--- src/rtl/cache_pkg.sv ---
// Shared state encoding and block-geometry helpers for the cache fill controller.
package cache_pkg;

   typedef enum logic [1:0] {
      ST_IDLE   = 2'd0,
      ST_WB     = 2'd1,
      ST_FILL   = 2'd2,
      ST_COMMIT = 2'd3
   } fill_state_e;

   function automatic int clog2(input int value);
      int r;
      r = 32'sd0;
      while ((32'sd1 << r) < value) begin
         r = r + 32'sd1;
      end
      return r;
   endfunction

   function automatic int calc_words(input int block_bytes, input int data_w);
      return block_bytes / (data_w / 32'sd8);
   endfunction

   function automatic int calc_idx_w(input int words);
      return (clog2(words) < 32'sd1) ? 32'sd1 : clog2(words);
   endfunction

endpackage

--- src/rtl/cache_fill_counter.sv ---
// Up-counter with synchronous clear (priority over increment) and a terminal-count flag.
module cache_fill_counter
#(
   parameter int W    = 4,
   parameter int TERM = 8
) (
   input  logic         clk,
   input  logic         rst,
   input  logic         clr_i,
   input  logic         inc_i,
   output logic [W-1:0] cnt_o,
   output logic         tc_o
);

   logic [W-1:0] cnt_q;
   logic [W-1:0] cnt_d;

   // Next count: clear wins over increment.
   always_comb begin
      if (clr_i) begin
         cnt_d = {W{1'b0}};
      end else if (inc_i) begin
         cnt_d = cnt_q + {{(W-1){1'b0}}, 1'b1};
      end else begin
         cnt_d = cnt_q;
      end
   end

   // Count register.
   always_ff @(posedge clk or posedge rst) begin
      if (rst) begin
         cnt_q <= {W{1'b0}};
      end else begin
         cnt_q <= cnt_d;
      end
   end

   assign cnt_o = cnt_q;
   assign tc_o  = (cnt_q == W'(TERM));

endmodule

--- src/rtl/cache_fill_ctrl.sv ---
// Cache miss controller: optional dirty-victim write-back, word-wise block fill, then tag commit.
module cache_fill_ctrl
   import cache_pkg::*;
#(
   parameter int ADDR_W      = 16,
   parameter int DATA_W      = 16,
   parameter int BLOCK_BYTES = 16,
   parameter bit WRITE_BACK  = 1'b0,
   localparam int WORDS      = calc_words(BLOCK_BYTES, DATA_W),
   localparam int IDX_W      = calc_idx_w(WORDS)
) (
   input  logic              clk,
   input  logic              rst,
   input  logic              miss_detected,
   input  logic [ADDR_W-1:0] miss_address,
   input  logic              victim_dirty,
   input  logic [ADDR_W-1:0] victim_address,
   input  logic [DATA_W-1:0] cache_rd_data,
   output logic              fsm_busy,
   output logic [IDX_W-1:0]  cache_word_idx,
   output logic              write_data_array,
   output logic              write_tag_array,
   output logic              mem_req,
   output logic              mem_we,
   output logic [ADDR_W-1:0] mem_addr,
   output logic [DATA_W-1:0] mem_wdata,
   input  logic              mem_ready,
   input  logic [DATA_W-1:0] memory_data,
   input  logic              memory_data_valid
);

   localparam int CW    = IDX_W + 1;
   localparam int BPW   = DATA_W / 8;
   localparam int OFF_W = clog2(BLOCK_BYTES);
   localparam logic [ADDR_W-1:0] BASE_MASK = {ADDR_W{1'b1}} << OFF_W;

   fill_state_e       state_q;
   logic [ADDR_W-1:0] miss_base_q;
   logic [ADDR_W-1:0] victim_base_q;
   logic [ADDR_W-1:0] word_off_s;
   logic [CW-1:0]     iss_s;
   logic [CW-1:0]     rcv_s;
   logic              iss_done_s;
   logic              rcv_last_s;
   logic              iss_clr_s;
   logic              iss_inc_s;
   logic              rcv_clr_s;
   logic              rcv_inc_s;
   logic              wb_last_s;
   logic              fill_last_s;
   logic              unused_mem_data_s;

   // memory_data goes straight to the data array; only the write strobe is produced here.
   assign unused_mem_data_s = ^memory_data;

   assign word_off_s  = ADDR_W'(iss_s[IDX_W-1:0]) * ADDR_W'(BPW);
   assign rcv_inc_s   = (state_q == ST_FILL) && memory_data_valid && (rcv_s != iss_s);
   assign fill_last_s = rcv_inc_s && rcv_last_s;
   assign iss_inc_s   = mem_req && mem_ready;
   assign wb_last_s   = (state_q == ST_WB) && mem_ready && (iss_s == CW'(WORDS - 1));
   assign iss_clr_s   = (state_q == ST_IDLE) || wb_last_s;
   assign rcv_clr_s   = (state_q == ST_IDLE);
   assign fsm_busy    = (state_q != ST_IDLE) || miss_detected;

   cache_fill_counter #(.W(CW), .TERM(WORDS)) u_iss (
      .clk   (clk),
      .rst   (rst),
      .clr_i (iss_clr_s),
      .inc_i (iss_inc_s),
      .cnt_o (iss_s),
      .tc_o  (iss_done_s)
   );

   cache_fill_counter #(.W(CW), .TERM(WORDS - 1)) u_rcv (
      .clk   (clk),
      .rst   (rst),
      .clr_i (rcv_clr_s),
      .inc_i (rcv_inc_s),
      .cnt_o (rcv_s),
      .tc_o  (rcv_last_s)
   );

   // Output decode from registered state and counters.
   always_comb begin
      mem_req          = 1'b0;
      mem_we           = 1'b0;
      mem_addr         = {ADDR_W{1'b0}};
      mem_wdata        = {DATA_W{1'b0}};
      cache_word_idx   = {IDX_W{1'b0}};
      write_data_array = 1'b0;
      write_tag_array  = 1'b0;
      case (state_q)
         ST_WB: begin
            mem_req        = 1'b1;
            mem_we         = 1'b1;
            mem_addr       = victim_base_q + word_off_s;
            mem_wdata      = cache_rd_data;
            cache_word_idx = iss_s[IDX_W-1:0];
         end
         ST_FILL: begin
            mem_req = !iss_done_s;
            if (!iss_done_s) begin
               mem_addr = miss_base_q + word_off_s;
            end else begin
               mem_addr = {ADDR_W{1'b0}};
            end
            cache_word_idx   = rcv_s[IDX_W-1:0];
            write_data_array = rcv_inc_s;
         end
         ST_COMMIT: begin
            write_tag_array = 1'b1;
         end
         default: begin
            mem_req = 1'b0;
         end
      endcase
   end

   // Miss FSM with block-aligned address latches.
   always_ff @(posedge clk or posedge rst) begin
      if (rst) begin
         state_q       <= ST_IDLE;
         miss_base_q   <= {ADDR_W{1'b0}};
         victim_base_q <= {ADDR_W{1'b0}};
      end else begin
         case (state_q)
            ST_IDLE: begin
               if (miss_detected) begin
                  miss_base_q   <= miss_address & BASE_MASK;
                  victim_base_q <= WRITE_BACK ? (victim_address & BASE_MASK) : {ADDR_W{1'b0}};
                  state_q       <= (WRITE_BACK && victim_dirty) ? ST_WB : ST_FILL;
               end
            end
            ST_WB: begin
               if (wb_last_s) begin
                  state_q <= ST_FILL;
               end
            end
            ST_FILL: begin
               if (fill_last_s) begin
                  state_q <= ST_COMMIT;
               end
            end
            ST_COMMIT: begin
               state_q <= ST_IDLE;
            end
            default: begin
               state_q <= ST_IDLE;
            end
         endcase
      end
   end

endmodule

--- config.mk ---
export PLATFORM = asap7
export DESIGN_NAME = cache_fill_ctrl
export DESIGN_NICKNAME = d
export VERILOG_FILES = /design/src/rtl/cache_pkg.sv /design/src/rtl/cache_fill_counter.sv /design/src/rtl/cache_fill_ctrl.sv
export SDC_FILE = /design/constraint.sdc
export NUM_CORES = 1
export LEC_CHECK = 0
export BUFFER_PORTS_ARGS = -buffer_cell BUFx2_ASAP7_75t_R
export CORE_MARGIN = 2
export CORE_UTILIZATION = 30
export CORNER = BC
export CTS_BUF_LIST = BUFx4_ASAP7_75t_R
export DETAILED_ROUTE_END_ITERATION = 6
export PLACE_DENSITY_LB_ADDON = 0.12
export SLEW_MARGIN = 40
export SYNTH_ARGS = -nofsm -noshare
export SYNTH_HDL_FRONTEND = slang
export SYNTH_SLANG_ARGS = --single-unit
--- constraint.sdc ---
# times in ps, capacitances in fF
create_clock -name clk -period 370 [get_ports clk]
set_input_delay 18.5 -clock clk [delete_from_list [all_inputs] [get_ports clk]]
set_output_delay 18.5 -clock clk [all_outputs]
set_load 0.5 [all_outputs]
# Word-level counts from Yosys, hierarchy flattened
# Index checks and enable logic that the tools add are counted.
# totals
romBits	0
n_memories	0
out_inout_bits	40
latchBits	0
ram_bits	0
register_bits	22
# classes
n_div	0
shift	0
n_mul	0
bitwise	0
n_eq_ne	10
addsub	3
order_cmp	0
n_reduce_logical	15
mux	16
# op_table
operator	n
2-to-1 mux 16 bit	2
one-hot mux 16 bit (2 select lines)	1
adder 16 x 4 -> 16 bit	1
2-to-1 mux 4 bit	4
adder 4 x 1 -> 4 bit (second input constant)	2
equality test 4 x 3 -> 1 bit (second input constant)	2
one-hot mux 2 bit (4 select lines)	1
logical AND 1 bit	6
2-to-1 mux 2 bit	3
inequality test 2 bit (second input constant)	3
one-hot mux 3 bit (2 select lines)	1
nonzero test 2 bit	3
equality test 2 bit (second input constant)	2
equality test 4 bit (second input constant)	1
inequality test 4 bit	1
2-to-1 mux 1 bit	3
AND reduction 3 bit	1
equality test 2 x 1 -> 1 bit (second input constant)	1
logical NOT 2 bit	1
logical OR 1 bit	2
one-hot mux 1 bit (2 select lines)	1
AND reduction 2 bit	1
logical NOT 1 bit	1

# Logic depth before layout (Yosys ltp)
# Gate-level depths: netlist of the first run.
# logic_depth
ltp_word	6
ltp_mapped	7
mapped_depth_nobuf	5

# By module
# From an unflattened synthesis of the first run, not the netlist that was laid out.
# unflattened
cells_unflattened	162
hier_area_um2	22.293
# by_module_without_submodules
module	area_per_inst_um2	cells_each	instances
cache_fill_ctrl	15.674	112	1
cache_fill_counter (u_iss)	3.470	25	1
cache_fill_counter (u_rcv)	3.149	25	1

# Worst setup path before layout of the first run
# Ideal clock, no wire load.
# synth_path
path_kind	register to register
start	reg state_q[0]
end	reg u_iss.cnt_q[0], in the netlist u_iss.cnt_o[0]
path_slack_ps	190.6
setup_ps	14.6
path_buffers	2
period_less_slack_ps	179.4
path_stages_with_launch	8
arrival_time_ps	164.7
t_required_ps	355.4
path_cell_list	DFFASRHQNx1 > BUFx6f > INVx2 > BUFx3 > OR3x1 > OAI22x1 > XNOR2x2 > AND2x2
# synth_between
elab_chain_cells	5
# synth_lines
element	line	rtl
start: declaration	cache_fill_ctrl.sv:37	fill_state_e state_q;
start signal: assignment	cache_fill_ctrl.sv:131	state_q <= (WRITE_BACK && victim_dirty) ? ST_WB : ST_FILL;
parallel branches: the longest is 5 deep, another holds equality test 2 bit	n/a	
end signal: assignment	cache_fill_counter.sv:32	cnt_q <= {W{1'b0}};
end signal: assignment	cache_fill_counter.sv:34	cnt_q <= cnt_d;
end: declaration	cache_fill_counter.sv:15	logic [W-1:0] cnt_q;
# Parallel ways; which one is timed is not known.
# A chain may end at the register's enable or synchronous reset.

# Worst setup path in the final report of the first run
# layout_path
start	reg state_q[1]
end	out mem_addr[12]
# layout_between
elab_chain_cells	2
# layout_lines
element	line	rtl
equality test 2 bit / equality test 2 x 1 -> 1 bit (equally long branches)	cache_fill_ctrl.sv:92	case (state_q)
one-hot mux 16 bit (2 select lines) (*)	cache_fill_ctrl.sv:92	
end: declaration	cache_fill_ctrl.sv:25	output logic [ADDR_W-1:0] mem_addr,
# Mark *: on every way between the ends. The rest lies on a longest branch, timed or not.

==> results of run 1 <==
power by group through the flow:
| stage | combinational, mW | sequential (mW) | clock, mW |
|---|---|---|---|
| 6_report | 0.372 | 0.225 | 0.0508 |
| 4_1_cts | 0.380 | 0.225 | 0.0518 |
| 5_1_grt | 0.395 | 0.229 | 0.0542 |
| 3_3_place_gp | 0.376 | 0.228 | 0 |
| 3_5_place_dp | 0.376 | 0.228 | 0 |
| 2_1_floorplan | 0.322 | 0.192 | 0 |
cell families after synthesis:
family / synth area share, %
xor gates and xnor gates: 5.49
AOI/OAI and AO/OA: 14.8
DFF: 39.7
and+or+nand+nor: 30.5
buffers and inverters: 9.10
other: 0.417
cell type report:
class	count	area (sq um)
clock buffers	3	0.306
fillers	403	38.1
multi-input cells	106	10.7
flip-flops and latches	22	8.34
inverters	13	0.598
tie cells	23	1.01
clock inverters	1	0.0729
repair buffers	83	6.05
well taps	60	1.75
worst max-delay path by stage:
stage / end / slack (ps) / cells after the start
detailed placement: mem_addr[12] / 122 / 5
global route: mem_addr[12] / 64 / 5
floorplan: u_iss.cnt_o[0] / 191 / 7
finish: mem_addr[12] / 74 / 5
global placement: mem_addr[12] / 120 / 5
CTS: mem_addr[12] / 76 / 5
state kept, by name, indices dropped and copies added, names as in the netlist:
signal	flops
miss_base_q	12
u_iss.cnt_o	4
u_rcv.cnt_o	4
state_q	2
through the flow:
step	hold slack, ps	total power, mW
after floorplan	23.4	0.514
after global placement	35.1	0.604
after detailed placement	35.2	0.604
after CTS	2.21	0.657
after global routing	1.58	0.679
final	3.00	0.647
layout by cell type, fill, tap and decap left out, types with 2 or more instances in the layout:
| cell | instances |
|---|---|
| AND2x2 | 4 |
| AND3x1 | 22 |
| AO21x1 | 6 |
| AOI21x1 | 5 |
| BUFx2 | 83 |
| BUFx4 | 3 |
| DFFASRHQNx1 | 22 |
| INVx1 | 11 |
| INVx2 | 2 |
| NAND2x1 | 18 |
| NOR2x1 | 14 |
| OA21x2 | 13 |
| OAI22x1 | 3 |
| OR2x2 | 3 |
| OR3x1 | 2 |
| TIEHIx1 | 22 |
| XOR2x2 | 4 |
routing by layer:
metal	global-route usage [%]	wire length [um]
M3	7.94	238
M6	0	0
M5	1.61	32
M2	8.67	199
M4	3.04	78
M7	0	0
critical path, stage by stage, from the launching register on:
cell	delay [ps]
DFFASRHQNx1	100
INVx2	23
NAND2x1	34
OR2x2	42
NOR2x1	13
BUFx2	15
timing repair:
item | 4_1_cts | 5_1_grt
setup buffers | 0 | 0
hold buffers | 12 | 0
endpoints found under the hold margin | 12 | 0
==> results.json, run 1 <==
{
  "clk_latency_ps": 40,
  "synth-seq-area-share_pct": 39.7,
  "yosys.area.top_type": "DFFASRHQNx1",
  "postRouteAntennaNets": 0,
  "cts.sinks": 22,
  "wl_um": 549,
  "grt_overflow": 0,
  "p_int_mw": 0.397,
  "power_frac_comb_pct": 57.5,
  "grt_use_total_pct": 4.31,
  "htree_levels": 1,
  "dp.cells": 295,
  "hold_depth": 3,
  "setup-tns-final_ps": 0,
  "maxCapViolCount": 0,
  "grt_max_degree": 25,
  "clkSlewWorstSetupHoldPaths_ps": 19,
  "area_delta_synth_final_pct": 37.1,
  "finish.utilization_pct": 43.0,
  "final.min_clock_period_ps": 296,
  "vias": 1721,
  "status": "complete, no violations",
  "wl_per_cell_um": 1.77,
  "place.gp.congestion": 0.525,
  "viasPerCell": 5.53,
  "max_slew_margin_pct": 55.3,
  "drc": 0,
  "netSwitchingFraction_pct": 38.6,
  "synth-async-reset-ratio_pct": 100,
  "ff2ff_path_depth": 3,
  "dr.pass1.iters": 3,
  "max_freq_mhz": 3370,
  "finalHoldViolCount": 0,
  "ioPinCount": 110,
  "dp_hpwl_um": 437,
  "critPathRequiredTime_ps": 352,
  "place_area_sq_um": 27.5,
  "worstPathMaxFanout": 24,
  "grt_pass1_wl_um": 847,
  "yosysTopAreaCellShare_pct": 39.7,
  "first_global_vias": 1608,
  "yosys_warnings": 1,
  "synthTopCellsByCount": "22 x AND3x1, 22 x DFFASRHQNx1, 18 x NAND2x1",
  "critPathArrivalTime_ps": 278,
  "finalClockSkew_ps": 1.66,
  "power.net_switching_mw": 0.250,
  "power.leakage_nw": 15.4,
  "clk_path_buf_depth": 2,
  "dr.first_iter.drc_count": 44,
  "end_kind": "output port",
  "synth_flop_cell": "DFFASRHQNx1",
  "tritoncts": "done",
  "min_to": "miss_base_q[11]",
  "cts-root-buf": "BUFx4",
  "synth_area_sq_um": 21.0,
  "synth_seq_cells": 22,
  "ys_types": 31,
  "die_area_sq_um": 153,
  "timing.rr.start": "state_q[1]",
  "nets": 322,
  "period_share_pct": 80.1,
  "drv_slew": 0,
  "num_rows": 30,
  "p_seq_share_pct": 34.7,
  "synthCells": 157,
  "antenna_cells": 0,
  "r2r_end": "miss_base_q[4]",
  "power_per_cell_area_nw_per_um2": 22500,
  "worstHoldPathType": "input pin to register",
  "die_h_um": 12.4,
  "finalSetupViolCount": 0,
  "ir_worst_vdd_mv": 3.33,
  "avgSynthCellArea_sq_um": 0.134,
  "cts_made_buffers": 3,
  "r2r_setup_slack_ps": 122,
  "stdcell_count": 311,
  "hp-start": "miss_address[11]",
  "rsz0062_at_grt": "no",
  "cts_resized": 0,
  "cp-start-kind": "register",
  "start_util_pct": 31.4,
  "critPathKind": "register to output port",
  "yosys-top-cells-area": "DFFASRHQNx1 40%, AND3x1 9.2%, NAND2x1 7.5%",
  "die_w_um": 12.4,
  "tightestPinTransition_ps": 143,
  "cp-startpoint": "state_q[1]",
  "p_clk_share_pct": 7.8,
  "drive_above_1_share_pct": 47.4,
  "core_area_sq_um": 66.9,
  "fin_area_sq_um": 28.8,
  "pre_cts_ws_ps": 122,
  "setup_ws_ps": 73.5,
  "portBuffers": 71
}
Power figures use the tool's default switching activity.
==> run 2, diff against run 1 <==
--- a/config.mk
+++ b/config.mk
@@ -5,6 +5,7 @@
 export SDC_FILE = /design/constraint.sdc
 export NUM_CORES = 1
 export LEC_CHECK = 0
+export ABC_AREA = 1
 export BUFFER_PORTS_ARGS = -buffer_cell BUFx2_ASAP7_75t_R
 export CORE_MARGIN = 2
 export CORE_UTILIZATION = 30
==> constraint.sdc (replaced) <==
# times in ps, capacitances in fF
create_clock -name clk -period 290 [get_ports clk]
set_input_delay 14.5 -clock clk [delete_from_list [all_inputs] [get_ports clk]]
set_output_delay 14.5 -clock clk [all_outputs]
set_load 0.5 [all_outputs]
==> run 2 against run 1 <==
- routed wire length up 8.9%
- synthesized cell count grew 17%
- final area up 16%
- highest routed layer unchanged
- worst setup slack lost 26 ps
- largest cell class unchanged
- combinational power increased by 44%
==> results.json, run 2 <==
{
  "dp.cells": 330,
  "power_per_cell_area_nw_per_um2": 25900,
  "cp_num_buf_inv": 3,
  "synthTopCellsByCount": "26 x NAND2x1, 23 x NOR2x1, 22 x DFFASRHQNx1",
  "yosys-top-cells-area": "DFFASRHQNx1 35%, NAND2x1 9.5%, NOR2x1 8.4%",
  "drv_slew": 0,
  "vias": 1934,
  "num_rows": 32,
  "cts-hold-fix-buffers": 25,
  "max_stage_delay_ps": 71,
  "rsz0062_at_grt": "no",
  "die_w_um": 12.9,
  "area_delta_synth_final_pct": 39.1,
  "place_area_sq_um": 31.1,
  "ys_types": 25,
  "first_global_vias": 1759,
  "critPathRequiredTime_ps": 276,
  "clk_path_buf_depth": 2,
  "viasPerCell": 5.39,
  "ir_worst_vdd_mv": 4.05,
  "htree_levels": 1,
  "worstPathCellList": "INVx5, NOR2x2, OAI21x1, BUFx3, NOR2x1, BUFx2",
  "drive_above_1_share_pct": 46.8,
  "tightestPinTransition_ps": 136,
  "grt_max_degree": 25,
  "fin_area_sq_um": 33.3,
  "max_slew_margin_pct": 57.6,
  "tritoncts": "done",
  "dp_hpwl_um": 476,
  "status": "complete, no violations",
  "portBuffers": 71,
  "clk_latency_ps": 40,
  "critPathKind": "register to output port",
  "synth_area_sq_um": 24.0,
  "clkSlewWorstSetupHoldPaths_ps": 20,
  "dr.pass1.iters": 3,
  "wl_per_cell_um": 1.67,
  "cp-start-kind": "register",
  "grt_pass1_wl_um": 914,
  "maxCapViolCount": 0,
  "finalHoldViolCount": 0,
  "ioPinCount": 110,
  "die_h_um": 12.9,
  "mostFrequentLayoutCell": "BUFx2",
  "drc": 0,
  "cp-startpoint": "state_q[0]",
  "synthCells": 183,
  "cts_resized": 0,
  "die_area_sq_um": 167,
  "final.min_clock_period_ps": 243,
  "postCtsSetupRepairBufs": 0,
  "period_share_pct": 83.6,
  "cts-root-buf": "BUFx4",
  "timing.rr.start": "state_q[0]",
  "place.gp.congestion": 0.519,
  "cts.sinks": 22,
  "path_delay_family": "flip-flops",
  "largest_register": "miss_base_q",
  "mostFrequentLayoutCells": "96 x BUFx2, 26 x NAND2x1, 23 x NOR2x1, 22 x DFFASRHQNx1, 22 x TIEHIx1",
  "end_kind": "output port",
  "critPathArrivalTime_ps": 228,
  "grt_overflow": 0,
  "finalSetupViolCount": 0,
  "wl_um": 598,
  "nets": 366,
  "slowest_stage": "DFFASRHQNx1",
  "avgSynthCellArea_sq_um": 0.131,
  "yosys_warnings": 1,
  "synth_flop_cell": "DFFASRHQNx1",
  "worstHoldPathType": "input pin to asynchronous set/reset pin",
  "pre_cts_ws_ps": 76.5,
  "largest_reg_flops": 12,
  "grt_use_total_pct": 4.27,
  "postRouteAntennaNets": 0,
  "core_area_sq_um": 76.5,
  "stdcell_count": 359,
  "setup-tns-final_ps": 0,
  "finalClockSkew_ps": 2.08,
  "start_util_pct": 31.3,
  "worstPathMaxFanout": 17,
  "power.leakage_nw": 18.2,
  "fin_total_pwr_mw": 0.863,
  "yosysTopAreaCellShare_pct": 34.8,
  "setup_ws_ps": 47.4,
  "synth-seq-area-share_pct": 34.8,
  "cts_made_buffers": 3,
  "max_freq_mhz": 4120,
  "antenna_cells": 0,
  "dr.first_iter.drc_count": 26,
  "synth_most_common_cell": "NAND2x1",
  "yosys.area.top_type": "DFFASRHQNx1",
  "synth_seq_cells": 22,
  "synth-async-reset-ratio_pct": 100
}
==> run 2: cell count changes after synthesis, moves of 4 or more <==
cell and change:
NAND3x1 +6, OAI21x1 +12, NOR2x1 +9, INVx1 +5, AO21x1 -4, NAND2x1 +8
XNOR2x2 +4
==> run 2: layout make-up <==
cell class	count	area (sq um)
fill	435	43.2
multi-input combinational	129	13.6
sequential	22	8.34
timing repair buffer	98	7.17
tap	64	1.87
tie	23	1.01
inverter	19	0.948
clock buffer	3	0.306
clock inverter	1	0.0729
==> run 2: worst reg2reg max path, stage delays in order (launching register included) <==
cell,delay [ps]
DFFASRHQNx1,71
NAND2x2,40
INVx4,19
NAND2x2,44
OA21x2,32
==> run 2: through the flow <==
| step | utilization, % | hold WS, ps |
|---|---|---|
| finish | 43.5 | 3.06 |
| global route | 43.5 | 2.82 |
| CTS | 43.5 | 1.96 |
| detailed placement | 40.7 | 31.0 |
| global placement | 40.7 | 30.9 |
| floorplan | - | 19.4 |
==> run 2: worst paths after layout <==
kind / endpoint / cells past startpoint / slack (ps)
setup / recovery: mem_addr[12] / 6 / 47
hold / removal: u_iss.cnt_o[3] / 2 / 3
setup reg to reg: miss_base_q[10] / 4 / 73
hold reg to reg: miss_base_q[8] / 2 / 50
max in group asynchronous: u_rcv.cnt_o[0] / 2 / 263
min in group clk: state_q[1] / 3 / 3
==> run 2: layer usage <==
metal	global-route usage [%]	vias up	wire, um
M1	-	783	-
M3	7.31	92	244
M6	0	0	0
M7	0	-	0
M5	1.69	0	30
M2	10.0	1026	260
M4	2.06	33	62
==> run 2: where the power goes <==
group / switching [mW] / internal (mW) / total (mW)
combinational: 0.251 / 0.286 / 0.537
sequential: 0.0722 / 0.188 / 0.260
clock: 0.0393 / 0.0269 / 0.0662
total: 0.363 / 0.500 / 0.863
==> run 2: cell families (layout without fill, tap and decap cells) <==
family | Yosys count | after routing | share of synthesized area [%]
buffers and inverters | 30 | 121 | 8.03
AO/OA/AOI/OAI | 38 | 38 | 17.5
XOR/XNOR | 10 | 10 | 6.70
other | 2 | 23 | 0.365
flip-flops | 22 | 22 | 34.8
AND/OR/NAND/NOR | 81 | 81 | 32.6
==> run 3, diff against run 2 <==
--- a/config.mk
+++ b/config.mk
@@ -5,7 +5,7 @@
 export SDC_FILE = /design/constraint.sdc
 export NUM_CORES = 1
 export LEC_CHECK = 0
-export ABC_AREA = 1
+export ABC_AREA = 0
 export BUFFER_PORTS_ARGS = -buffer_cell BUFx2_ASAP7_75t_R
 export CORE_MARGIN = 2
 export CORE_UTILIZATION = 30
==> constraint.sdc (replaced) <==
# times in ps, capacitances in fF
create_clock -name clk -period 230 [get_ports clk]
set_input_delay 11.5 -clock clk [delete_from_list [all_inputs] [get_ports clk]]
set_output_delay 11.5 -clock clk [all_outputs]
set_load 0.5 [all_outputs]
==> run 3 against run 2 <==
- global-route usage is 0.24 points higher
- non-clock buffer count rose by 5
- count of clock-buffer cells in the layout unchanged
- final area decreased by 8.7%
- sequential cell count unchanged
- final cell count down 7.8%
- combinational power is 26% higher
- die area down 8.6%
- sequential power grew 25%
- sequential share of layout area up 2.4 points
- clock power increased by 22%
==> results.json, run 3 (synthesized netlist as in run 1, its figures left out) <==
{
  "end_kind": "output port",
  "drive_above_1_share_pct": 51.3,
  "cp_num_buf_inv": 1,
  "route.m4.wl_um": 66,
  "worstPathCellList": "XOR2x2, OR4x2, AND2x4, AND3x2, BUFx2",
  "clk_latency_ps": 40,
  "period_share_pct": 96.6,
  "tritoncts": "done",
  "viasPerCell": 5.39,
  "antenna_cells": 0,
  "drv_slew": 0,
  "cp-start-kind": "register",
  "core_area_sq_um": 66.9,
  "first_global_vias": 1673,
  "max_stage_delay_ps": 63,
  "wl_um": 561,
  "cts_made_buffers": 3,
  "m3_length_um": 244,
  "finalSetupViolCount": 0,
  "area_delta_synth_final_pct": 44.9,
  "num_rows": 30,
  "largest_reg_flops": 12,
  "wl_m2_um": 213,
  "final.min_clock_period_ps": 222,
  "worstHoldPathType": "input pin to asynchronous set/reset pin",
  "power.leakage_nw": 16.7,
  "mostFrequentLayoutCell": "BUFx2",
  "grt_overflow": 0,
  "power_per_cell_area_nw_per_um2": 35600,
  "dp.cells": 299,
  "worstPathMaxFanout": 6,
  "slowest_stage": "DFFASRHQNx1",
  "stdcell_count": 331,
  "setup-tns-final_ps": 0,
  "vias": 1783,
  "fin_total_pwr_mw": 1.08,
  "place.gp.congestion": 0.534,
  "die_w_um": 12.4,
  "rsz0062_at_grt": "no",
  "htree_levels": 1,
  "dr.first_iter.drc_count": 27,
  "path_delay_family": "flip-flops",
  "grt_use_total_pct": 4.51,
  "finalClockSkew_ps": 1.91,
  "dp_hpwl_um": 443,
  "die_h_um": 12.4,
  "nets": 342,
  "critPathKind": "register to output port",
  "status": "complete, no violations",
  "nFillCells": 399,
  "critPathArrivalTime_ps": 211,
  "critPathRequiredTime_ps": 219,
  "dr.pass1.iters": 2,
  "drc": 0,
  "ir_worst_vdd_mv": 5.67,
  "die_area_sq_um": 153,
  "start_util_pct": 31.4,
  "finalHoldViolCount": 0,
  "portBuffers": 71,
  "ioPinCount": 110,
  "max_freq_mhz": 4500,
  "cts-root-buf": "BUFx4",
  "postRouteAntennaNets": 0,
  "mostFrequentLayoutCells": "96 x BUFx2, 22 x AND3x1, 22 x DFFASRHQNx1, 22 x TIEHIx1, 18 x NAND2x1",
  "largest_register": "miss_base_q",
  "maxCapViolCount": 0,
  "clk_path_buf_depth": 2,
  "clkSlewWorstSetupHoldPaths_ps": 19,
  "grt_max_degree": 25,
  "wl_per_cell_um": 1.69,
  "grt_pass1_wl_um": 885,
  "max_slew_margin_pct": 56.7,
  "cts.sinks": 22,
  "tightestPinTransition_ps": 139
}
==> run 3: stage by stage <==
stage / hold slack (ps) / utilization [%] / worst slack, ps / cell area (sq um)
floorplan: 16.4 / - / 50.6 / 21.9
global placement: 28.1 / 41.7 / 37.1 / 27.9
detailed placement: 28.2 / 41.7 / 37.5 / 27.9
CTS: 5.11 / 44.9 / 1.09 / 30.1
global route: 6.13 / 45.5 / 1.54 / 30.4
finish: 2.84 / 45.5 / 7.73 / 30.4
==> run 3: metal layers <==
metal / vias to the layer above / GRT usage [%] / share of wire (%)
M7: - / 0 / 0
M6: 0 / 0 / 0
M5: 0 / 2.01 / 6.4
M4: 43 / 2.67 / 12
M3: 105 / 8.32 / 43
M2: 924 / 9.22 / 38
M1: 711 / - / -
==> run 3: layout make-up <==
cell class,instances,area [sq um],share of cell area [%]
multi-input combinational,106,10.7,35.1
sequential,22,8.34,27.4
tap,60,1.75,5.75
tie,23,1.01,3.31
clock inverter,1,0.0729,0.240
inverter,13,0.598,1.96
timing repair buffer,103,7.67,25.2
clock buffer,3,0.306,1.01
==> run 3: worst paths after layout <==
path	from	to	slack, ps	cells past startpoint
min	rst	miss_base_q[14]	3	2
max reg2reg	state_q[0]	miss_base_q[4]	41	5
max in group asynchronous	rst	u_rcv.cnt_o[2]	204	2
min in group clk	memory_data_valid	u_rcv.cnt_o[2]	7	4
max	u_iss.cnt_o[2]	write_data_array	8	5
min reg2reg	miss_base_q[14]	miss_base_q[14]	50	2
==> run 3: power by group <==
part | total, mW | internal [mW] | switching, mW
clock | 0.0809 | 0.0338 | 0.0471
sequential | 0.325 | 0.250 | 0.0751
combinational | 0.676 | 0.387 | 0.290
==> run 3: what timing repair did <==
item	in CTS	in global routing
hold buffers	25	0
endpoints found under the setup margin	0	13
endpoints found under the hold margin	13	0
gates resized for setup	0	1
setup buffers	0	3
==> run 3: worst reg2reg max path, delay by kind of cell, from the launching register on <==
family	cells	stage delay, ps
flip-flops	1	47
AND/OR/NAND/NOR	3	89
AO/OA/AOI/OAI	1	18
buffers and inverters	1	22
